`src/rtl/uart_alu_sequencer.sv`:
```
// ---------------------------------------------------------------------------
// uart_alu_sequencer
//
// Purpose:
//   Sequences a shared ALU between a UART receiver and a UART transmitter.
//   It collects a three-byte command frame (A, B, OPCODE), holds the ALU
//   operands in registers, captures the ALU result, launches one TX byte and
//   waits for the transmitter before accepting another frame.  An inter-byte
//   timeout returns the FSM to IDLE so a lost byte cannot desynchronise the
//   frame.
//
// Handshake semantics (single comment for all strobes):
//   rx_done_tick and tx_done_tick are one-cycle strobes with no back-pressure.
//   rx_data_in is valid only in a cycle where rx_done_tick is high.  tx_start
//   is a one-cycle strobe and data_out is valid while it is high and held
//   afterwards.  A strobe that arrives in a state that cannot use it is lost;
//   a lost RX byte is recorded in rx_overrun.
//
// Ports:
//   clk          in   system clock, rising edge
//   reset        in   synchronous, active-high reset
//   rx_done_tick in   received byte strobe
//   rx_data_in   in   received byte
//   tx_done_tick in   transmitter finished the current byte
//   alu_data_in  in   combinational ALU result for A/B/OPCODE
//   tx_start     out  one-cycle transmit strobe
//   data_out     out  byte to transmit (captured ALU result)
//   A, B         out  ALU operands
//   OPCODE       out  ALU opcode
//   busy         out  high in every state except IDLE
//   frame_error  out  sticky, set on inter-byte timeout, cleared at EXEC
//   rx_overrun   out  sticky, set when a byte is dropped, cleared by reset
//   state_dbg_o  out  current FSM state (debug observation)
// ---------------------------------------------------------------------------
module uart_alu_sequencer #(
    parameter int LEN_DATA       = 8,
    parameter int LEN_OPCODE     = 6,
    parameter int TIMEOUT_CYCLES = 50000
) (
    input  logic                  clk,
    input  logic                  reset,
    input  logic                  rx_done_tick,
    input  logic [LEN_DATA-1:0]   rx_data_in,
    input  logic                  tx_done_tick,
    input  logic [LEN_DATA-1:0]   alu_data_in,
    output logic                  tx_start,
    output logic [LEN_DATA-1:0]   data_out,
    output logic [LEN_DATA-1:0]   A,
    output logic [LEN_DATA-1:0]   B,
    output logic [LEN_OPCODE-1:0] OPCODE,
    output logic                  busy,
    output logic                  frame_error,
    output logic                  rx_overrun,
    output logic [2:0]            state_dbg_o
);

    // The counter only has to reach TIMEOUT_CYCLES-1, so $clog2 bits suffice;
    // it is reset on expiry and therefore never wraps.
    localparam int CW = (TIMEOUT_CYCLES > 1) ? $clog2(TIMEOUT_CYCLES) : 1;
    localparam logic [CW-1:0] CNT_LAST = CW'(TIMEOUT_CYCLES - 1);

    typedef enum logic [2:0] {
        S_IDLE    = 3'd0,
        S_GET_B   = 3'd1,
        S_GET_OP  = 3'd2,
        S_EXEC    = 3'd3,
        S_WAIT_TX = 3'd4
    } state_t;

    state_t                state_q, state_d;
    logic [LEN_DATA-1:0]   a_q, a_d;
    logic [LEN_DATA-1:0]   b_q, b_d;
    logic [LEN_OPCODE-1:0] op_q, op_d;
    logic [LEN_DATA-1:0]   data_q, data_d;
    logic [CW-1:0]         cnt_q, cnt_d;
    logic                  tx_start_q, tx_start_d;
    logic                  busy_q, busy_d;
    logic                  ferr_q, ferr_d;
    logic                  ovr_q, ovr_d;

    always_comb begin
        state_d    = state_q;
        a_d        = a_q;
        b_d        = b_q;
        op_d       = op_q;
        data_d     = data_q;
        cnt_d      = cnt_q;
        tx_start_d = 1'b0;
        ferr_d     = ferr_q;
        ovr_d      = ovr_q;

        case (state_q)
            S_IDLE: begin
                if (rx_done_tick) begin
                    a_d     = rx_data_in;
                    cnt_d   = '0;
                    state_d = S_GET_B;
                end
            end
            S_GET_B: begin
                // A byte arriving on the expiry cycle wins over the timeout.
                if (rx_done_tick) begin
                    b_d     = rx_data_in;
                    cnt_d   = '0;
                    state_d = S_GET_OP;
                end else if (cnt_q == CNT_LAST) begin
                    ferr_d  = 1'b1;
                    cnt_d   = '0;
                    state_d = S_IDLE;
                end else begin
                    cnt_d = cnt_q + CW'(1);
                end
            end
            S_GET_OP: begin
                if (rx_done_tick) begin
                    op_d    = rx_data_in[LEN_OPCODE-1:0];
                    cnt_d   = '0;
                    state_d = S_EXEC;
                end else if (cnt_q == CNT_LAST) begin
                    ferr_d  = 1'b1;
                    cnt_d   = '0;
                    state_d = S_IDLE;
                end else begin
                    cnt_d = cnt_q + CW'(1);
                end
            end
            S_EXEC: begin
                // Operand registers were loaded last cycle, so the ALU
                // result is settled now.
                data_d     = alu_data_in;
                tx_start_d = 1'b1;
                ferr_d     = 1'b0;
                state_d    = S_WAIT_TX;
                if (rx_done_tick) begin
                    ovr_d = 1'b1;
                end
            end
            S_WAIT_TX: begin
                if (rx_done_tick) begin
                    ovr_d = 1'b1;
                end
                if (tx_done_tick) begin
                    state_d = S_IDLE;
                end
            end
            default: begin
                state_d = S_IDLE;
            end
        endcase

        // Registered busy tracks the state being entered.
        busy_d = (state_d != S_IDLE);
    end

    always_ff @(posedge clk) begin
        if (reset) begin
            state_q    <= S_IDLE;
            a_q        <= '0;
            b_q        <= '0;
            op_q       <= '0;
            data_q     <= '0;
            cnt_q      <= '0;
            tx_start_q <= 1'b0;
            busy_q     <= 1'b0;
            ferr_q     <= 1'b0;
            ovr_q      <= 1'b0;
        end else begin
            state_q    <= state_d;
            a_q        <= a_d;
            b_q        <= b_d;
            op_q       <= op_d;
            data_q     <= data_d;
            cnt_q      <= cnt_d;
            tx_start_q <= tx_start_d;
            busy_q     <= busy_d;
            ferr_q     <= ferr_d;
            ovr_q      <= ovr_d;
        end
    end

    assign tx_start    = tx_start_q;
    assign data_out    = data_q;
    assign A           = a_q;
    assign B           = b_q;
    assign OPCODE      = op_q;
    assign busy        = busy_q;
    assign frame_error = ferr_q;
    assign rx_overrun  = ovr_q;
    assign state_dbg_o = state_q;

endmodule

```
`config.mk`:
```
export PLATFORM = ihp-sg13g2
export DESIGN_NAME = uart_alu_sequencer
export DESIGN_NICKNAME = d
export VERILOG_FILES = /design/src/rtl/uart_alu_sequencer.sv
export SDC_FILE = /design/constraint.sdc
export NUM_CORES = 1
export LEC_CHECK = 0
export ABC_CLOCK_PERIOD_IN_PS = 1300
export BUFFER_PORTS_ARGS = -buffer_cell sg13g2_buf_2
export CAP_MARGIN = 20
export CORE_ASPECT_RATIO = 1.1
export CORE_UTILIZATION = 50
export CTS_BUF_LIST = sg13g2_buf_8 sg13g2_buf_16
export CTS_CLUSTER_DIAMETER = 30
export CTS_CLUSTER_SIZE = 4
export DETAILED_ROUTE_END_ITERATION = 10
export PLACE_DENSITY_LB_ADDON = 0.2
export SYNTH_ARGS = -nofsm -noshare
export SYNTH_HDL_FRONTEND = slang
export SYNTH_SLANG_ARGS = --single-unit
```
`constraint.sdc`:
```
create_clock -name clk -period 1.3 [get_ports clk]
set_clock_uncertainty 0.05 [all_clocks]
set_input_delay 0.065 -clock clk [delete_from_list [all_inputs] [get_ports clk]]
set_output_delay 0.065 -clock clk [all_outputs]
set_load 0.005 [all_outputs]
```
-- After elaboration in Yosys (flattened, before gate mapping)
Index checks and enable logic that the tools add are counted.
- $add $sub $neg: 1
- equal/unequal tests: 8
- mux-type cells: 14
- reductions and logical operators: 12
- operator list (cell ; number):
    two-way mux 16 bit ; 3
    one-hot mux 16 bit (2 select lines) ; 1
    adder 16 x 1 -> 16 bit, second input constant ; 1
    == test 16 bit, second input constant ; 1
    two-way mux 3 bit ; 5
    one-hot mux 3 bit (5 select lines) ; 1
    AND reduction 2 bit ; 5
    == test 3 x 2 -> 1 bit, second input constant ; 2
    != test 2 bit, second input constant ; 2
    nonzero test 2 bit ; 2
    OR reduction 2 bit ; 2
    == test 3 x 1 -> 1 bit, second input constant ; 1
    == test 3 bit, second input constant ; 1
    zero test 3 bit ; 1
    two-way mux 1 bit ; 3
    AND reduction 3 bit ; 1
    nonzero test 3 bit ; 1
    != test 2 x 1 -> 1 bit, second input constant ; 1
    one-hot mux 1 bit (2 select lines) ; 1
- flip-flop bits (word level): 53
- input bits: 20
- output and inout bits: 37
- word-level logic and storage cells: 45

-- Logic depth before layout (Yosys ltp)
- word-level depth: 5
- gate-level depth with buffers: 6
- depth with buffers taken out: 5

-- Least setup slack after synthesis
OpenSTA, ideal clock, no wires.
- path kind: reg2reg
- from: reg cnt_q[1]
- to: reg ferr_q (netlist: frame_error)
- library setup time: 0.138 ns
- arrival time: 0.964 ns
- data required time: 1.112 ns
- setup slack: 0.149 ns
- cell stages (with the launch flop): 6
- path buffers: 0
- clock period less this slack: 1.151 ns
- cells stage by stage: dfrbpq_1 > nand4_1 > nor4_2 > nand3_1 > or3_1 > a221oi_1
- cells in the longest elaborated chain, start to end: 3
- ends and longest elaborated chain (item ; RTL line ; source):
    start: declaration ; 75 ; logic [CW-1:0] cnt_q, cnt_d;
    start signal: assignment ; 173 ; cnt_q <= cnt_d;
    == test 16 bit ; 106, 119 ;
    != test 2 x 1 -> 1 bit (no line) ; - ;
    AND reduction 3 bit (no line) ; - ;
    end signal: assignment ; 176 ; ferr_q <= ferr_d;
    end: declaration ; 78 ; logic ferr_q, ferr_d;
Every way passes these cells.
A chain may end at the register's enable or synchronous reset.

-- Worst setup path in the final report
- from: reg cnt_q[1]
- to: reg cnt_q[12]
- cells in the longest elaborated chain, start to end: 4
- elaborated cells on any way between the ends: 5
- those cells by class: add/sub: 1; eq/ne: 1; mux: 3
- ends and longest elaborated chain (item ; RTL line ; source):
    adder 16 x 1 -> 16 bit or == test 16 bit (tied branches) ; - ;
    two-way mux 16 bit * ; 106, 119 ;
    two-way mux 16 bit * ; 115 ; if (rx_done_tick) begin
    one-hot mux 16 bit (2 select lines) * ; 92 ; case (state_q)
Mark *: on every way between the ends. The rest lies on a longest branch, timed or not.

==> impl_metrics.prom <==
# TYPE chip_impl_metric gauge
chip_impl_metric{name="cts.sinks",unit=""} 53
chip_impl_metric{name="die-height",unit="um"} 135.6
chip_impl_metric{name="drc",unit=""} 0
chip_impl_metric{name="tritoncts.num_buffers",unit=""} 9
chip_impl_metric{name="report.power.total",unit="mW"} 3.372
chip_impl_metric{name="num_rows",unit=""} 26
chip_impl_metric{name="power.density_cell_area",unit="nW/um^2"} 575.6
chip_impl_metric{name="place_worst_setup_slack",unit="ps"} 38.95
chip_impl_metric{name="clock_tree.buffer_depth",unit=""} 2
chip_impl_metric{name="groute.usage.overall",unit="%"} 7.224
chip_impl_metric{name="internal-power",unit="mW"} 2.863
chip_impl_metric{name="via_per_inst",unit=""} 5.180
chip_impl_metric{name="cp_max_fo",unit=""} 5
chip_impl_metric{name="finish.utilization",unit="%"} 65.71
chip_impl_info{name="critPathKind",value="reg2reg"} 1
chip_impl_metric{name="power.static_leakage",unit="nW"} 217.0
chip_impl_metric{name="netlist_instances",unit=""} 271
chip_impl_metric{name="maxCapViolations",unit=""} 0
chip_impl_metric{name="dr.pass1.iters",unit=""} 4
chip_impl_info{name="status",value="complete, no violations"} 1
chip_impl_metric{name="design.die.area",unit="um^2"} 17130
chip_impl_metric{name="worst-r2r-cell-count",unit=""} 5
chip_impl_metric{name="start_util",unit="%"} 51.55
chip_impl_metric{name="placement.io_buffers",unit=""} 56
chip_impl_metric{name="final_net_count",unit=""} 424
chip_impl_info{name="ys_top_cells_by_area",value="dfrbpq_1 (56%), nand2_1 (7.6%), a21oi_1 (6.7%)"} 1
chip_impl_metric{name="antenna_violations_before_repair",unit=""} 0
chip_impl_metric{name="synthesis.area",unit="um^2"} 4596
chip_impl_metric{name="synth_seq_area_share",unit="%"} 56.49
chip_impl_metric{name="drt_wl_total",unit="mm"} 8.401
chip_impl_metric{name="dr_total_vias",unit=""} 2098
chip_impl_metric{name="netSwitchingFraction",unit="%"} 15.11
chip_impl_metric{name="cts_hold_repair.buffers",unit=""} 0
chip_impl_info{name="post-synth-top-count-cell",value="dfrbpq_1"} 1
chip_impl_info{name="worstHoldPathType",value="in2reg"} 1
chip_impl_info{name="cts_tree",value="done"} 1
chip_impl_metric{name="report.final.setup_viol",unit=""} 0
chip_impl_metric{name="relSlewSlack",unit="%"} 91.81
chip_impl_metric{name="routed_wire_length_per_instance",unit="um"} 20.74
chip_impl_metric{name="pin_count_of_the_biggest_net_entering_global_routing",unit=""} 9
chip_impl_metric{name="report.final.hold_viol_count",unit=""} 0
chip_impl_metric{name="worst_slew_pin_slew",unit="ps"} 205.4
chip_impl_metric{name="clk-insertion-delay-late",unit="ps"} 170
chip_impl_metric{name="timing.critical_path.arrival",unit="ps"} 1180
chip_impl_metric{name="drv_fanout",unit=""} 0
chip_impl_info{name="timing.critical_path.from_type",value="flip-flop"} 1
chip_impl_metric{name="die_width",unit="um"} 126.4
chip_impl_metric{name="clock_pin_slew_of_the_registers_on_the_worst_case_setup_and_hold_paths",unit="ps"} 30
chip_impl_metric{name="min_period",unit="ps"} 1209
chip_impl_info{name="synthDominantAreaCellType",value="dfrbpq_1"} 1
chip_impl_info{name="synthTopCellsByCount",value="dfrbpq_1 (53), nand2_1 (48), a21oi_1 (34)"} 1
chip_impl_metric{name="yosys_warnings",unit=""} 1
chip_impl_metric{name="post_synth.cell_area_avg",unit="um^2"} 16.96
chip_impl_metric{name="dp.final_hpwl",unit="mm"} 6.715
chip_impl_metric{name="synthDistinctLibCells",unit=""} 27
chip_impl_info{name="cp-end-kind",value="flip-flop"} 1
chip_impl_metric{name="combPwrFrac",unit="%"} 6.4
chip_impl_metric{name="cts.htree.levels",unit=""} 3
chip_impl_metric{name="post_synthesis_register_bit_count",unit=""} 53
chip_impl_metric{name="finalCritPeriodShare",unit="%"} 92.96
chip_impl_metric{name="final_antenna_net_count",unit=""} 0
chip_impl_metric{name="final_wtd_congestion",unit=""} 0.5043
chip_impl_metric{name="n_fill_cell",unit=""} 466
chip_impl_info{name="ys_dominant_reg_cell",value="dfrbpq_1"} 1
chip_impl_metric{name="timing.final.ws_setup",unit="ps"} 91.50
chip_impl_info{name="clk_root_buffer_cell",value="buf_8"} 1
chip_impl_metric{name="synth_top_area_share",unit="%"} 56.49
chip_impl_metric{name="grt_pass1_vias",unit=""} 2245
chip_impl_metric{name="post_route_cells_drive_above_1_share",unit="%"} 19.01
chip_impl_metric{name="grt_pass1_wl",unit="mm"} 13.75
chip_impl_metric{name="power.sequential.fraction",unit="%"} 67.4
chip_impl_metric{name="layout-area-overhead-vs-synth",unit="%"} 27.48
chip_impl_metric{name="grt_remaining_overflow",unit=""} 0
chip_impl_metric{name="n_antenna_cell",unit=""} 0
chip_impl_metric{name="fmax",unit="MHz"} 827.5
chip_impl_metric{name="power_switching",unit="mW"} 0.5095
chip_impl_metric{name="slew_viol_final",unit=""} 0
chip_impl_metric{name="hold_path_depth",unit=""} 3
chip_impl_metric{name="max-vdd-ir-drop",unit="mV"} 8.336
chip_impl_metric{name="coreArea",unit="um^2"} 8916
chip_impl_metric{name="tns",unit="ps"} 0
chip_impl_metric{name="floorplan.io_pins",unit=""} 57
chip_impl_metric{name="n_tap_cell",unit=""} 0
chip_impl_metric{name="p_clk_share",unit="%"} 26.3
chip_impl_metric{name="drt_iter0_drc",unit=""} 122
chip_impl_metric{name="worstPathRequired",unit="ps"} 1270
==> layout make-up <==
| cell class | count | area [um^2] | share of cell area (%) |
|---|---|---|---|
| Sequential cell | 53 | 2598 | 44.35 |
| Multi-Input combinational cell | 198 | 1907 | 32.55 |
| Timing Repair Buffer | 81 | 696.7 | 11.89 |
| Tie cell | 53 | 384.7 | 6.565 |
| Clock buffer | 9 | 212.3 | 3.623 |
| Inverter | 8 | 43.55 | 0.7433 |
| Clock inverter | 3 | 16.33 | 0.2787 |
==> cell families (layout without fill, tap and decap cells) <==
| family | Yosys count | after routing | synth area share [%] |
|---|---|---|---|
| AND/OR/NAND/NOR | 137 | 137 | 25.31 |
| flip-flops | 53 | 53 | 56.49 |
| AO/OA/AOI/OAI | 44 | 44 | 9.356 |
| buffers and inverters | 19 | 101 | 2.685 |
| XOR/XNOR | 9 | 9 | 2.843 |
| multiplexers | 8 | 8 | 3.158 |
| other | 1 | 53 | 0.1579 |
==> worst max-delay path: stages, from the launching register on <==
cell and delay, ps:
dfrbpq_1 220, and4_1 210, and2_2 150, and3_1 170
nand3_1 100, a221oi_1 170
==> flip-flops by register name, indices dropped and copies added (netlist names), 3 cells and up <==
signal and flops:
data_out 8, cnt_q 16, B 8, state_dbg_o 3, A 8, OPCODE 6
==> power by group through the flow <==
stage          logic (mW)  registers (mW)  clock network (mW)
3_5_place_dp        0.210            2.29                   0
5_1_grt             0.244            2.27               0.975
6_report            0.214            2.27               0.886
2_1_floorplan       0.116            2.29                   0
3_3_place_gp        0.207            2.29                   0
4_1_cts             0.211            2.27               0.912
==> path summary, 6_finish.rpt <==
check	startpoint	end	slack, ps
max	cnt_q[1]	cnt_q[12]	90
min	alu_data_in[0]	data_out[0]	10
max reg2reg	cnt_q[1]	cnt_q[12]	90
min reg2reg	data_out[0]	data_out[0]	240
==> what timing repair did <==
item,CTS,global route
setup endpoints to repair,0,10
setup buffers,0,2
gates resized for setup,0,8
==> stage by stage <==
stage | area [um^2] | hold slack (ps) | cells
after floorplan | 4973 | 120.8 | 323
after global placement | 5574 | 184.7 | 391
after detailed placement | 5574 | 189.8 | 391
after CTS | 5802 | 4.491 | 403
after global routing | 5859 | 4.661 | 405
final | 5859 | 13.04 | 405
==> layer usage <==
| layer | wire length, um | global-route usage [%] |
|---|---|---|
| Metal5 | 0 | 0 |
| Metal4 | 93 | 0 |
| Metal2 | 4860 | 19.22 |
| Metal3 | 3447 | 10.78 |
==> cells in the final DEF (no fill, tap or decap), types with 10 or more instances in the layout <==
cell type | Yosys | final
nor3_1 | 10 | 10
nand2_1 | 48 | 48
a21oi_1 | 34 | 33
dfrbpq_1 | 53 | 52
nor2_1 | 27 | 27
inv_1 | 8 | 11
tiehi | 1 | 53
buf_2 | 0 | 60
buf_1 | 11 | 21
Power figures use the tool's default switching activity.
